File: config.mk
export PLATFORM = asap7
export DESIGN_NAME = pkt_addr_mgmt
export DESIGN_NICKNAME = d
export VERILOG_FILES = /design/src/rtl/tsn_buf_pkg.sv /design/src/rtl/slot_fifo.sv /design/src/rtl/pkt_addr_mgmt.sv
export SDC_FILE = /design/constraint.sdc
export NUM_CORES = 1
export LEC_CHECK = 0
export ABC_AREA = 1
export ABC_CLOCK_PERIOD_IN_PS = 320
export BUFFER_PORTS_ARGS = -buffer_cell BUFx2_ASAP7_75t_R
export CAP_MARGIN = 40
export CORE_ASPECT_RATIO = 0.7
export CORE_MARGIN = 1
export CORE_UTILIZATION = 40
export CORNER = TC
export CTS_CLUSTER_SIZE = 40
export DETAILED_ROUTE_END_ITERATION = 8
export PLACE_DENSITY = 0.59
export SYNTH_ARGS = -nofsm -noshare
export SYNTH_HDL_FRONTEND = slang
export SYNTH_SLANG_ARGS = --single-unit
File: constraint.sdc
# times in ps, capacitances in fF
create_clock -name clk -period 320 [get_ports clk]
set_input_delay 16 -clock clk [delete_from_list [all_inputs] [get_ports clk]]
set_output_delay 16 -clock clk [all_outputs]
set_load 10 [all_outputs]
File: src/rtl/tsn_buf_pkg.sv
// Shared buffer-manager constants and FSM state encodings for the TSN switch packet RAM.
package tsn_buf_pkg;

  localparam int ADDR_W     = 12;
  localparam int SLOT_SHIFT = 7;
  localparam int SLOT_CNT   = 32;
  localparam int SLOT_W     = ADDR_W - SLOT_SHIFT;

  typedef enum logic {
    R_IDLE = 1'b0,
    R_BUSY = 1'b1
  } rd_state_e;

  typedef enum logic {
    INIT = 1'b0,
    RUN  = 1'b1
  } wr_state_e;

endpackage

File: src/rtl/slot_fifo.sv
// Register FIFO of slot IDs; pop data is first-word fall-through.
// Push and pop may coincide; callers never push when full nor pop when empty.
module slot_fifo #(
  parameter int DEPTH = 32,
  parameter int W     = 5,
  parameter int CNT_W = $clog2(DEPTH + 1)
) (
  input  logic             clk,
  input  logic             rst_n,
  input  logic             push_i,
  input  logic [W-1:0]     push_dat_i,
  input  logic             pop_i,
  output logic [W-1:0]     pop_dat_o,
  output logic             empty_o,
  output logic [CNT_W-1:0] count_o
);

  localparam int PTR_W = $clog2(DEPTH);

  logic [W-1:0]     mem_q [DEPTH];
  logic [PTR_W-1:0] wr_ptr_q;
  logic [PTR_W-1:0] rd_ptr_q;
  logic [CNT_W-1:0] cnt_q;

  always_ff @(posedge clk or negedge rst_n) begin
    if (!rst_n) begin
      wr_ptr_q <= '0;
      rd_ptr_q <= '0;
      cnt_q    <= '0;
    end else begin
      if (push_i) wr_ptr_q <= wr_ptr_q + PTR_W'(1);
      if (pop_i)  rd_ptr_q <= rd_ptr_q + PTR_W'(1);
      case ({push_i, pop_i})
        2'b10:   cnt_q <= cnt_q + CNT_W'(1);
        2'b01:   cnt_q <= cnt_q - CNT_W'(1);
        default: ;
      endcase
    end
  end

  // Storage needs no reset: pointers and count define what is valid.
  always_ff @(posedge clk) begin
    if (push_i) mem_q[wr_ptr_q] <= push_dat_i;
  end

  assign pop_dat_o = mem_q[rd_ptr_q];
  assign empty_o   = (cnt_q == '0);
  assign count_o   = cnt_q;

endmodule

File: src/rtl/pkt_addr_mgmt.sv
// Slot address manager: allocates RAM slots to ingress packets, issues read bases in order, recycles on tail.
// Optional build macro PKT_ADDR_STAT_EN adds grant/drop/spurious-done counters.
module pkt_addr_mgmt #(
  parameter int ADDR_W     = tsn_buf_pkg::ADDR_W,
  parameter int SLOT_SHIFT = tsn_buf_pkg::SLOT_SHIFT,
  parameter int SLOT_CNT   = tsn_buf_pkg::SLOT_CNT
) (
  input  logic                          clk,
  input  logic                          rst_n,
  input  logic                          in_pkt_req,
  output logic                          out_pkt_grant,
  output logic                          out_pkt_drop,
  output logic [ADDR_W-1:0]             addr2data_waddr,
  output logic                          addr2data_waddr_wr,
  output logic [ADDR_W-1:0]             addr2data_raddr,
  output logic                          addr2data_raddr_wr,
  input  logic                          in_tx_rdy,
  input  logic                          in_tx_done,
  output logic [$clog2(SLOT_CNT+1)-1:0] out_free_cnt,
  output logic                          out_init_done
`ifdef PKT_ADDR_STAT_EN
  ,
  output logic [31:0]                   out_grant_cnt,
  output logic [31:0]                   out_drop_cnt,
  output logic [15:0]                   out_err_cnt
`endif
);

  import tsn_buf_pkg::wr_state_e;
  import tsn_buf_pkg::rd_state_e;
  import tsn_buf_pkg::INIT;
  import tsn_buf_pkg::RUN;
  import tsn_buf_pkg::R_IDLE;
  import tsn_buf_pkg::R_BUSY;

  localparam int SID_W = ADDR_W - SLOT_SHIFT;
  localparam int CNT_W = $clog2(SLOT_CNT + 1);

  wr_state_e          wr_state_q, wr_state_d;
  rd_state_e          rd_state_q, rd_state_d;
  logic [SID_W-1:0]   init_cnt_q, init_cnt_d;
  logic [SID_W-1:0]   hold_q, hold_d;
  logic               grant_q, grant_d;
  logic               drop_q, drop_d;
  logic               waddr_wr_q, waddr_wr_d;
  logic               raddr_wr_q, raddr_wr_d;
  logic [ADDR_W-1:0]  waddr_q, waddr_d;
  logic [ADDR_W-1:0]  raddr_q, raddr_d;

  logic               init_push, rel_push, free_push, free_pop;
  logic [SID_W-1:0]   free_push_dat, free_head;
  logic               free_empty;
  logic [CNT_W-1:0]   free_cnt;
  logic               tx_push, tx_pop, tx_empty;
  logic [SID_W-1:0]   tx_head;
  logic [CNT_W-1:0]   tx_cnt_unused;

  // During INIT the read side is necessarily idle, so the two push sources never collide.
  assign free_push     = init_push | rel_push;
  assign free_push_dat = (wr_state_q == INIT) ? init_cnt_q : hold_q;

  slot_fifo #(.DEPTH(SLOT_CNT), .W(SID_W), .CNT_W(CNT_W)) u_free_fifo (
    .clk        (clk),
    .rst_n      (rst_n),
    .push_i     (free_push),
    .push_dat_i (free_push_dat),
    .pop_i      (free_pop),
    .pop_dat_o  (free_head),
    .empty_o    (free_empty),
    .count_o    (free_cnt)
  );

  slot_fifo #(.DEPTH(SLOT_CNT), .W(SID_W), .CNT_W(CNT_W)) u_tx_fifo (
    .clk        (clk),
    .rst_n      (rst_n),
    .push_i     (tx_push),
    .push_dat_i (free_head),
    .pop_i      (tx_pop),
    .pop_dat_o  (tx_head),
    .empty_o    (tx_empty),
    .count_o    (tx_cnt_unused)
  );

  always_comb begin
    wr_state_d = wr_state_q;
    init_cnt_d = init_cnt_q;
    init_push  = 1'b0;
    free_pop   = 1'b0;
    tx_push    = 1'b0;
    grant_d    = 1'b0;
    drop_d     = 1'b0;
    waddr_wr_d = 1'b0;
    waddr_d    = waddr_q;
    case (wr_state_q)
      INIT: begin
        init_push  = 1'b1;
        init_cnt_d = init_cnt_q + SID_W'(1);
        if (init_cnt_q == SID_W'(SLOT_CNT - 1)) wr_state_d = RUN;
        drop_d = in_pkt_req;
      end
      default: begin
        if (in_pkt_req) begin
          if (!free_empty) begin
            free_pop   = 1'b1;
            tx_push    = 1'b1;
            grant_d    = 1'b1;
            waddr_wr_d = 1'b1;
            waddr_d    = {free_head, {SLOT_SHIFT{1'b0}}};
          end else begin
            drop_d = 1'b1;
          end
        end
      end
    endcase
  end

  always_comb begin
    rd_state_d = rd_state_q;
    hold_d     = hold_q;
    raddr_d    = raddr_q;
    raddr_wr_d = 1'b0;
    tx_pop     = 1'b0;
    rel_push   = 1'b0;
    case (rd_state_q)
      R_IDLE: begin
        if (!tx_empty && in_tx_rdy) begin
          tx_pop     = 1'b1;
          hold_d     = tx_head;
          raddr_d    = {tx_head, {SLOT_SHIFT{1'b0}}};
          raddr_wr_d = 1'b1;
          rd_state_d = R_BUSY;
        end
      end
      default: begin
        if (in_tx_done) begin
          rel_push   = 1'b1;
          rd_state_d = R_IDLE;
        end
      end
    endcase
  end

  always_ff @(posedge clk or negedge rst_n) begin
    if (!rst_n) begin
      wr_state_q <= INIT;
      rd_state_q <= R_IDLE;
      init_cnt_q <= '0;
      hold_q     <= '0;
      grant_q    <= 1'b0;
      drop_q     <= 1'b0;
      waddr_wr_q <= 1'b0;
      raddr_wr_q <= 1'b0;
      waddr_q    <= '0;
      raddr_q    <= '0;
    end else begin
      wr_state_q <= wr_state_d;
      rd_state_q <= rd_state_d;
      init_cnt_q <= init_cnt_d;
      hold_q     <= hold_d;
      grant_q    <= grant_d;
      drop_q     <= drop_d;
      waddr_wr_q <= waddr_wr_d;
      raddr_wr_q <= raddr_wr_d;
      waddr_q    <= waddr_d;
      raddr_q    <= raddr_d;
    end
  end

  assign out_pkt_grant      = grant_q;
  assign out_pkt_drop       = drop_q;
  assign addr2data_waddr    = waddr_q;
  assign addr2data_waddr_wr = waddr_wr_q;
  assign addr2data_raddr    = raddr_q;
  assign addr2data_raddr_wr = raddr_wr_q;
  assign out_free_cnt       = free_cnt;
  assign out_init_done      = (wr_state_q == RUN);

`ifdef PKT_ADDR_STAT_EN
  logic [31:0] grant_cnt_q;
  logic [31:0] drop_cnt_q;
  logic [15:0] err_cnt_q;

  always_ff @(posedge clk or negedge rst_n) begin
    if (!rst_n) begin
      grant_cnt_q <= '0;
      drop_cnt_q  <= '0;
      err_cnt_q   <= '0;
    end else begin
      if (grant_d) grant_cnt_q <= grant_cnt_q + 32'd1;
      if (drop_d)  drop_cnt_q  <= drop_cnt_q + 32'd1;
      if (in_tx_done && rd_state_q == R_IDLE) err_cnt_q <= err_cnt_q + 16'd1;
    end
  end

  assign out_grant_cnt = grant_cnt_q;
  assign out_drop_cnt  = drop_cnt_q;
  assign out_err_cnt   = err_cnt_q;
`endif

endmodule
==> results of run 1 <==
==> layout make-up <==
class	instances	share of cell area (%)
clock inverters	5	0.251
clock buffers	32	2.88
flip-flops and latches	372	36.8
multi-input cells	1287	43.5
inverters	308	4.51
repair buffers	256	9.27
tie cells	66	0.939
well taps	201	1.91
==> state kept, by name, summed over array words and instances (netlist names), 6 cells and up <==
| signal | flops |
|---|---|
| u_free_fifo.mem_q | 160 |
| u_tx_fifo.mem_q | 160 |
| u_free_fifo.count_o | 6 |
| u_tx_fifo.count_o | 6 |
==> repair_timing <==
item	in CTS	in global routing
hold buffers	19	0
endpoints found under the hold margin	40	0
pin swaps	34	33
setup endpoints to repair	169	216
setup buffers	16	19
gates resized for setup	35	34
gates cloned	4	3
==> metal layers <==
metal	track usage (%)	share of wire, %	wire [µm]
M7	0	0	0
M6	0	0	0
M5	0.753	0.95	60
M4	1.99	10	647
M3	16.0	41	2590
M2	27.0	48	3000
==> through the flow <==
stage                     utilization [%]  TNS (ps)  instance area, µm²  hold WS, ps  cells
after floorplan                         -      -696                 278        -5.16   2199
after global placement               43.1     -3046                 290         30.9   2431
after detailed placement             43.1     -3079                 290         31.0   2431
after CTS                            45.3     -3506                 304         3.91   2506
after global routing                 45.8     -6352                 307         6.49   2527
final                                45.8     -4755                 307         9.64   2527
==> kinds of logic (layout without fill, tap and decap cells) <==
kind of cell | after synthesis | after routing | synth area share, %
AO/OA/AOI/OAI | 776 | 776 | 30.8
XOR/XNOR | 31 | 31 | 1.83
adder cells (fa/ha/maj) | 2 | 2 | 0.150
buffers and inverters | 474 | 601 | 10.0
flip-flops | 372 | 372 | 41.6
other | 2 | 66 | 0.0322
AND/OR/NAND/NOR | 478 | 478 | 15.6
==> tightest hold or removal path, delay by kind of cell <==
kind	cells	cell delay, ps
compound gates	1	8
buf+inv	6	95
==> placed cells by master (no fill, tap or decap), types with 4 or more instances in the layout <==
cell         count
AO221x1         25
AO21x1         274
XOR2x2          29
AND2x2          25
BUFx6f          93
AND4x1           5
NOR2x1         264
OR3x1            7
AOI221x1        18
NOR2x2          11
AO21x2           4
DFFASRHQNx1     52
AO22x1          10
NAND2x1         80
OA21x2         105
BUFx12f          7
TIEHIx1         52
BUFx3          108
BUFx4f           4
AND3x1          52
BUFx16f         18
OA211x2         20
DFFHQNx1       320
NAND2x2         19
BUFx2           47
TIELOx1         14
NAND3x1          4
BUFx10           5
OAI21x1        128
AOI21x1        183
INVx1          300
==> power groups by stage <==
stage / Sequential [W] / Clock, W / Combinational (W)
after floorplan: 0.00235 / 0 / 0.00327
after global placement: 0.00239 / 0 / 0.00391
after detailed placement: 0.00239 / 0 / 0.00393
after CTS: 0.00234 / 0.00111 / 0.00415
after global routing: 0.00235 / 0.00115 / 0.00446
final: 0.00233 / 0.00110 / 0.00428
==> how the worst min path moves through the flow <==
stage	from	endpoint	slack, ps	cells after the start
2_1_floorplan	rst_n	addr2data_raddr[10]$_DFFE_PN0P_	-5	0
3_3_place_gp	in_tx_done	rd_state_q$_DFF_PN0_	31	2
3_5_place_dp	in_tx_done	rd_state_q$_DFF_PN0_	31	2
4_1_cts	in_tx_done	rd_state_q$_DFF_PN0_	4	7
5_1_grt	in_tx_done	rd_state_q$_DFF_PN0_	6	7
6_report	in_tx_done	rd_state_q$_DFF_PN0_	10	7
==> out/results.txt, run 1 <==
status = complete, but fails checks
failing checks = negative setup slack
worst-case clock buffer depth = 3
CP Data Required Time = 395 ps
hpwl dp = 4400 µm
register area share after synthesis = 41.6%
Via Count = 18,956
H-Tree Depth = 1
PnR worst setup slack = -39.1 ps
initial DRC count = 432
post-route ant nets = 0
Final GP Congestion = 0.576
synth warn = 1
power per cell area = 25,100 nW/µm²
Setup Slack @ Placement = -33.5 ps
max-slew violations = 0
clock share of power = 14.3%
VDD IR max = 7440 µV
Max-slew headroom = 55.6%
First-pass DRT Iterations = 4
RSZ-0062 raised after global routing = true
Reg2Reg Setup Slack = -39 ps
WL/cell = 2.49 µm
cell with the most instances after synthesis = DFFHQNx1
Top Ports = 40
Netlist Area Pre-Place = 272 µm²
Synth Register Bits = 372
vias in the first global route = 16,128
FF-to-FF End = u_tx_fifo.mem_q[5][2]$_DFFE_PP_
Sw Share = 41.3%
fillers = 3,293
Max Fclk = 2780 MHz
Multi-input gate area = 134 µm²
Worst-Skew Late Latency = 98 ps
Sequential cell area = 113 µm²
Final Hold Viols = 0
layout cell share with drive strength beyond 1 = 22.7%
clk_skew = 13.9 ps
P&R area growth vs syn = 13.0%
Overall Power = 0.00771 W
Worst R2R Path Depth = 12
Reg clk slew, reported paths = 23 ps
Port Buf Inserts = 25
worst-path cell with the longest stage delay = DFFASRHQNx1
Flop pwr share = 30.3%
HP Class = in2reg
Cell variety after synth = 40
Worst Tran Pin Value = 142 ps
CTS tree = built
CP Launch Type = flip-flop
core area = 672 µm²
Reg2Reg Launch Point = u_free_fifo.rd_ptr_q[0]$_DFFE_PN0P_
CP bufs+invs = 4
Worst setup EP type = flip-flop
cts bufs inserted = 21
n_diodes = 0
Nets = 2,319
gr usage total = 9.33%
share of flip-flops with an asynchronous set or reset = 14.0%
cell-internal power = 0.00453 W
most used cell, CP = BUFx6f
Arrival @ worst endpoint = 434 ps
via/cell ratio = 7.50
DIE WIDTH = 33.2 µm
Commonest cells post-synth = DFFHQNx1 (320), INVx1 (303), AO21x1 (278)
CP Capture Point = u_tx_fifo.mem_q[5][2]$_DFFE_PP_
largest net degree at the start of global routing = 33
max-cap viol count = 0
share of the synthesized area in the top cell type = 34.3%
Setup CP Type = reg2reg
Leak = 268 nW
WL final = 6290 µm
Gate power share = 55.5%
CTS Root Cell = BUFx8
first-pass GRT wire length = 9330 µm
Top delay family on crit path = compound AO/OA/AOI/OAI gates
die height = 23.8 µm
Avg Cell Area, Syn = 0.127 µm²
Final Cycle Share = 112%
final setup vio count = 165
ys flop type = DFFHQNx1
dominant cell type by area after synthesis = DFFHQNx1
Clock Sinks = 372
CP startpoint = u_free_fifo.rd_ptr_q[0]$_DFFE_PN0P_
cell breakdown of the critical path = BUFx6f > NOR2x2 > BUFx6f > AO21x1 > AO21x1 > OAI21x1 > AO21x1 > AOI21x1 > AOI21x1 > BUFx6f > BUFx6f > AOI21x1
top post-synthesis cells by area = DFFHQNx1 (34%), AO21x1 (8.9%), NOR2x1 (8.7%), AOI21x1 (7.8%), DFFASRHQNx1 (7.2%)
Crit path depth = 12
crit path max fanout = 7
Final Critical Period = 359 ps
grt ovf = 0
CP peak stage delay = 67 ps
Psw = 0.00319 W
DRC errors left = 0
Post-Syn Instances = 2,135
Starting Density = 40.5%
number of placement rows = 80
DIE AREA = 790 µm²
No activity file was read; power rests on OpenSTA's default activity.
==> inputs of run 2 (changes only) <==
--- a/config.mk
+++ b/config.mk
@@ -18,2 +18,3 @@
 export PLACE_DENSITY = 0.59
+export SLEW_MARGIN = 20
 export SYNTH_ARGS = -nofsm -noshare
@@ -21 +22,2 @@
 export SYNTH_SLANG_ARGS = --single-unit
+export TNS_END_PERCENT = 50
--- a/constraint.sdc
+++ b/constraint.sdc
@@ -4,2 +4,2 @@
 set_output_delay 16 -clock clk [all_outputs]
-set_load 10 [all_outputs]
+set_load 2 [all_outputs]
==> run 2 against run 1 <==
- the run still ends with negative setup slack unresolved
- setup slack improved by 5.1 ps
- wire length rose by 0.33%
- critical path depth fell by 1
- via count fell by 0.46%
- register-to-register slack improved by 5 ps
- cell count fell by 0.16%
- largest cell class unchanged
- utilization fell by 0.14 points
- clock skew fell by 1.3 ps
- sequential power barely moved
- largest power group unchanged
- sequential share of layout area rose by 0.11 points
- critical endpoint is now u_tx_fifo.mem_q[3][0]$_DFFE_PP_
- clock power fell by 7%
==> out/results.txt, run 2 (synthesis gave the netlist of run 1 again) <==
status = complete, but fails checks
failing checks = negative setup slack
Max-slew headroom = 53.9% (-1.7 points)
Leak = 267 nW (-0.40%)
max-slew violations = 0 (unchanged)
layout cell share with drive strength beyond 1 = 22.4% (-0.26 points)
CTS Root Cell = BUFx8
Final Cycle Share = 111% (-1.6 points)
DRC errors left = 0 (unchanged)
CP bufs+invs = 4 (unchanged)
VDD IR max = 8550 µV (+15%)
number of placement rows = 80 (unchanged)
DIE WIDTH = 33.2 µm (unchanged)
CP Launch Type = flip-flop
Worst-Skew Late Latency = 96 ps (about the same)
Hold Crit Depth = 7 (unchanged)
initial DRC count = 503 (+16%)
clk_skew = 12.7 ps (-1.28 ps)
CP Data Required Time = 394 ps (about the same)
Max Fclk = 2830 MHz (+1.4%)
Worst setup EP type = flip-flop
Port Buf Inserts = 25 (unchanged)
Crit path depth = 11 (-1)
P&R area growth vs syn = 12.7%
PnR worst setup slack = -33.9 ps (+5.12 ps)
Clock Sinks = 372 (unchanged)
Final Critical Period = 354 ps (-5.12 ps)
power per cell area = 24,800 nW/µm² (-1.4%)
Worst Tran Pin Value = 148 ps (+5.54 ps)
cts bufs inserted = 21 (unchanged)
die height = 23.8 µm (unchanged)
most common cell after layout, fill and taps aside = DFFHQNx1
WL/cell = 2.50 µm (+0.49%)
Final GP Congestion = 0.584 (+1.5%)
Worst R2R Path Depth = 11 (-1)
max-cap viol count = 0 (unchanged)
Via Count = 18,868 (-0.46%)
core area = 672 µm² (unchanged)
largest net degree at the start of global routing = 33 (unchanged)
First-pass DRT Iterations = 4 (unchanged)
most used cell, CP = BUFx6f
post-route ant nets = 0 (unchanged)
worst-case clock buffer depth = 3 (unchanged)
placed cell count = 2,433 (+0.082%)
Top Ports = 40 (unchanged)
Starting Density = 40.5% (unchanged)
CP peak stage delay = 66 ps (-2 ps)
fillers = 3,282 (-0.33%)
vias in the first global route = 16,297 (+1.0%)
Top delay family on crit path = buffers and inverters
gr usage total = 9.35% (+0.025 points)
H-Tree Depth = 1 (unchanged)
DIE AREA = 790 µm² (unchanged)
n_diodes = 0 (unchanged)
WL final = 6310 µm (+0.33%)
biggest regs = u_free_fifo.mem_q (160), u_tx_fifo.mem_q (160)
Setup CP Type = reg2reg
Arrival @ worst endpoint = 428 ps (-5 ps)
final setup vio count = 183 (+11%)
Sequential cell area = 113 µm² (unchanged)
via/cell ratio = 7.48 (-0.31%)
crit path max fanout = 6 (-1)
Non-Filler Instances = 2,523 (-0.16%)
CTS tree = built
first-pass GRT wire length = 9350 µm (+0.24%)
Nets = 2,314 (-0.22%)
Hold Slack = 8.80 ps (-0.839 ps)
hpwl dp = 4380 µm (-0.36%)
Multi-input gate area = 134 µm² (about the same)
HP Class = in2reg
Final Hold Viols = 0 (unchanged)
grt ovf = 0 (unchanged)
Reg clk slew, reported paths = 19 ps (-4 ps)
worst-path cell with the longest stage delay = DFFASRHQNx1
commonest cells after routing, fill and taps aside = DFFHQNx1 (320), INVx1 (303), AO21x1 (274)
cell breakdown of the critical path = BUFx6f > NOR2x2 > BUFx6f > NAND2x1 > OA211x2 > AO21x1 > AOI21x1 > NOR2x2 > BUFx3 > BUFx6f > AOI21x1
RSZ-0062 raised after global routing = true
run 2: cell types whose count changed in the layout (fill, tap and decap cells not counted), sizes merged:
cell	change
BUF	-6
NAND2	+1
INV	+1
run 2: per-layer routing:
metal	up-vias	routed length, µm	track usage, %
M1	7198	-	-
M2	10606	2980	26.6
M3	1013	2590	16.2
M4	51	677	2.35
M5	0	67	0.794
M6	0	0	0
M7	-	0	0
run 2: layout make-up:
cell class	instances	area share (%)
clock buffer	33	2.60
tap	201	1.91
inverter	308	4.51
multi-input combinational	1288	43.6
sequential	372	36.9
tie	66	0.942
timing repair inverter	1	0.0333
clock inverter	5	0.243
timing repair buffer	249	9.31
run 2: final timing paths:
check / start / to / slack (ps)
min in group asynchronous: rst_n / init_cnt_q[2]$_DFFE_PN0N_ / 14
setup reg to reg: u_free_fifo.rd_ptr_q[1]$_DFFE_PN0P_ / u_tx_fifo.mem_q[3][0]$_DFFE_PP_ / -34
hold / removal: in_tx_done / rd_state_q$_DFF_PN0_ / 9
setup / recovery: u_free_fifo.rd_ptr_q[1]$_DFFE_PN0P_ / u_tx_fifo.mem_q[3][0]$_DFFE_PP_ / -34
max in group asynchronous: rst_n / u_free_fifo.rd_ptr_q[3]$_DFFE_PN0P_ / 225
hold reg to reg: u_tx_fifo.mem_q[29][0]$_DFFE_PP_ / u_tx_fifo.mem_q[29][0]$_DFFE_PP_ / 50
run 2: per-stage QoR:
step	util [%]	setup TNS, ps	area, µm²	total power, W	worst slack (ps)
after CTS	45.3	-3363	304	0.00747	-26.8
after floorplan	-	-617	277	0.00550	-31.7
final	45.6	-4321	306	0.00759	-33.9
after detailed placement	43.0	-2638	289	0.00617	-22.8
after global routing	45.6	-6087	306	0.00782	-43.3
after global placement	43.0	-2189	289	0.00615	-21.7
run 2: power by group:
part           switching (W)  leakage (nW)  internal (W)
registers           0.000197          79.9       0.00213
logic                0.00240           174       0.00183
clock network       0.000498          12.9      0.000523
run 2: worst reg2reg max path, stage by stage (launching register included):
cell         delay [ps]
DFFASRHQNx1          66
BUFx6f               31
NOR2x2               27
BUFx6f               28
NAND2x1              10
OA211x2              36
AO21x1               24
AOI21x1              23
NOR2x2               31
BUFx3                29
BUFx6f               17
AOI21x1              11
run 2: what timing repair did:
action / in CTS / in global routing
gates resized for setup: 57 / 33
hold endpoints to repair: 63 / 0
pin swaps: 29 / 40
setup buffers: 17 / 6
endpoints found under the setup margin: 231 / 256
hold buffers: 19 / 0
gates cloned: 10 / 1
==> inputs of run 3 (changes only) <==
Settings changed: ABC_CLOCK_PERIOD_IN_PS 320 to 410, BUFFER_PORTS_ARGS -buffer_cell BUFx2_ASAP7_75t_R to default, DONT_BUFFER_PORTS from default to 1, PLACE_DENSITY 0.59 to 0.57, SLEW_MARGIN 20 to default.
Clock period 320 ps to 410 ps, I/O delays scaled along.
==> run 3 against run 2 <==
- the flow now finishes without violations
- global-route usage fell by 0.47 points
- clock-buffer cell count rose by 2
- critical path type unchanged
- register-to-register slack improved by 47 ps
- fmax fell by 11%
- first-iteration DRC count fell by 28%
- critical path depth fell by 2
- wire length fell by 5.8%
- flip-flop and latch count did not move
==> out/results.txt, run 3 (synthesis gave the netlist of run 1 again) <==
status = finished clean
Setup TNS = 0 ps (+4321 ps)
Post-Place Cell Area = 274 µm² (-5.0%)
largest net degree at the start of global routing = 53 (+61%)
Final Critical Period = 397 ps (+43.1 ps)
max-cap viol count = 0 (unchanged)
P&R area growth vs syn = 5.27%
DIE WIDTH = 33.2 µm (unchanged)
Clock Sinks = 372 (unchanged)
CP Launch Type = flip-flop
WL final = 5950 µm (-5.8%)
Max Fclk = 2520 MHz (-11%)
DIE AREA = 790 µm² (unchanged)
core area = 672 µm² (unchanged)
Nets = 2,158 (-6.7%)
First-pass DRT Iterations = 4 (unchanged)
HP Class = in2async
Top delay family on crit path = compound AO/OA/AOI/OAI gates
worst-case clock buffer depth = 3 (unchanged)
Max-slew headroom = 53.2% (-0.66 points)
WL/cell = 2.51 µm (+0.41%)
vias in the first global route = 15,741 (-3.4%)
CTS tree = built
Final Cycle Share = 96.8% (-14 points)
Reg clk slew, reported paths = 17 ps (-2 ps)
Reg2Reg Launch Point = u_free_fifo.rd_ptr_q[1]$_DFFE_PN0P_
worst-path cell with the longest stage delay = DFFASRHQNx1
biggest regs = u_free_fifo.mem_q (160), u_tx_fifo.mem_q (160)
number of placement rows = 80 (unchanged)
CP Data Required Time = 484 ps (+89 ps)
most common cell after layout, fill and taps aside = DFFHQNx1
VDD IR max = 7490 µV (-12%)
Worst setup EP type = flip-flop
Setup CP Type = reg2reg
Starting Density = 40.5% (unchanged)
WL M3 = 2510 µm (-3.0%)
WL M2 = 2830 µm (-5.1%)
Final GP Congestion = 0.573 (-1.8%)
final setup vio count = 0 (-100%)
Worst-Skew Late Latency = 97 ps (about the same)
DRC errors left = 0 (unchanged)
post-route ant nets = 0 (unchanged)
CP peak stage delay = 64 ps (about the same)
first-pass GRT wire length = 8910 µm (-4.7%)
CP bufs+invs = 3 (-1)
cell breakdown of the critical path = BUFx6f > INVx11 > NAND2x2 > OA211x2 > AOI21x1 > OA21x2 > NOR2x1 > BUFx8 > OAI21x1
commonest cells after routing, fill and taps aside = DFFHQNx1 (320), INVx1 (303), AO21x1 (275)
H-Tree Depth = 1 (unchanged)
die height = 23.8 µm (unchanged)
placed cell count = 2,301 (-5.4%)
CTS Root Cell = BUFx8
PnR worst setup slack = 12.9 ps (+46.9 ps)
Non-Filler Instances = 2,367 (-6.2%)
Worst R2R Path Depth = 9 (-2)
Port Buf Inserts = 0 (-100%)
Worst Tran Pin Value = 150 ps (+2.11 ps)
crit path max fanout = 33 (+27)
Leak = 231 nW (-13%)
power per cell area = 18,800 nW/µm² (-24%)
Setup Slack @ Placement = 16.1 ps (+38.9 ps)
layout cell share with drive strength beyond 1 = 15.4% (-7.0 points)
top layer in use = M5
FF-to-FF End = u_tx_fifo.mem_q[15][1]$_DFFE_PP_
Top Ports = 40 (unchanged)
RSZ-0062 raised after global routing = true
grt ovf = 0 (unchanged)
Final Hold Viols = 0 (unchanged)
Reg2Reg Setup Slack = 13 ps (+47 ps)
max-slew violations = 0 (unchanged)
M4 WL = 543 µm (-20%)
clk_skew = 13.2 ps (+0.504 ps)
via/cell ratio = 7.63 (+2.1%)
n_diodes = 0 (unchanged)
Final Cell Area = 286 µm² (-6.6%)
cts bufs inserted = 22 (+4.8%)
hpwl dp = 4150 µm (-5.2%)
Via Count = 18,070 (-4.2%)
gr usage total = 8.88% (-0.47 points)
initial DRC count = 360 (-28%)
Arrival @ worst endpoint = 471 ps (+43 ps)
==> run 3: cell types whose count changed in the layout (fill, tap and decap cells not counted), moves of 3 or more <==
| cell | previous run | this run |
|---|---|---|
| NOR2x2 | 7 | 4 |
| BUFx8 | 4 | 8 |
| NOR2x1 | 268 | 271 |
| BUFx2 | 48 | 25 |
| BUFx3 | 102 | 49 |
| BUFx12f | 12 | 0 |
| NAND2x1 | 73 | 97 |
| BUFx6f | 83 | 22 |
| NAND2x2 | 27 | 2 |
| BUFx10 | 7 | 4 |
| BUFx4f | 8 | 2 |
==> run 3: worst min-delay path, cell delays in order <==
cell and delay (ps):
BUFx2 13, BUFx2 15, BUFx2 16, BUFx8 20, BUFx2 16, BUFx8 36
==> run 3: per-layer routing <==
| layer | vias up | GRT usage (%) |
|---|---|---|
| M5 | 0 | 0.738 |
| M3 | 888 | 15.8 |
| M2 | 10238 | 25.0 |
| M7 | - | 0 |
| M4 | 58 | 2.01 |
| M6 | 0 | 0 |
| M1 | 6886 | - |
==> run 3: timing repair <==
action                                 CTS  global route
setup buffers                            0             6
hold buffers                            21             0
endpoints found under the hold margin   68             0
setup endpoints to repair                0            69
==> run 3: how the worst max path moves through the flow <==
stage,from,to,slack [ps],cells past startpoint
6_report,u_free_fifo.rd_ptr_q[1]$_DFFE_PN0P_,u_tx_fifo.mem_q[15][1]$_DFFE_PP_,13,9
5_1_grt,out_init_done$_DFF_PN0_,u_free_fifo.mem_q[3][3]$_DFFE_PP_,-1,6
4_1_cts,u_free_fifo.rd_ptr_q[0]$_DFFE_PN0P_,addr2data_waddr[8]$_DFFE_PN0P_,8,11
3_5_place_dp,u_free_fifo.rd_ptr_q[0]$_DFFE_PN0P_,addr2data_waddr[8]$_DFFE_PN0P_,16,11
3_3_place_gp,u_free_fifo.rd_ptr_q[0]$_DFFE_PN0P_,addr2data_waddr[8]$_DFFE_PN0P_,15,11
2_1_floorplan,u_free_fifo.rd_ptr_q[1]$_DFFE_PN0P_,addr2data_waddr[7]$_DFFE_PN0P_,56,10
==> run 3: where the power goes <==
| group | internal [W] | switching (W) |
|---|---|---|
| clock | 0.000427 | 0.000388 |
| sequential | 0.00167 | 0.000162 |
| combinational | 0.00105 | 0.00170 |
| total | 0.00314 | 0.00225 |
==> run 3: final cells by class <==
class                      instances  area [µm²]
inverter                         308        14.0
fill                            3310         386
tie                               66        2.89
clock buffer                      35        8.34
clock inverter                     4       0.962
timing repair buffer              94        9.52
tap                              201        5.86
sequential                       372         113
multi-input combinational       1287         132
==> run 3: metrics by stage <==
step / utilization, % / hold slack, ps / total power (W)
after floorplan: - / -0.663 / 0.00422
after global placement: 40.8 / 0.421 / 0.00455
after detailed placement: 40.8 / 0.480 / 0.00457
after CTS: 42.5 / 3.41 / 0.00538
after global routing: 42.6 / 7.16 / 0.00559
final: 42.6 / 8.58 / 0.00539
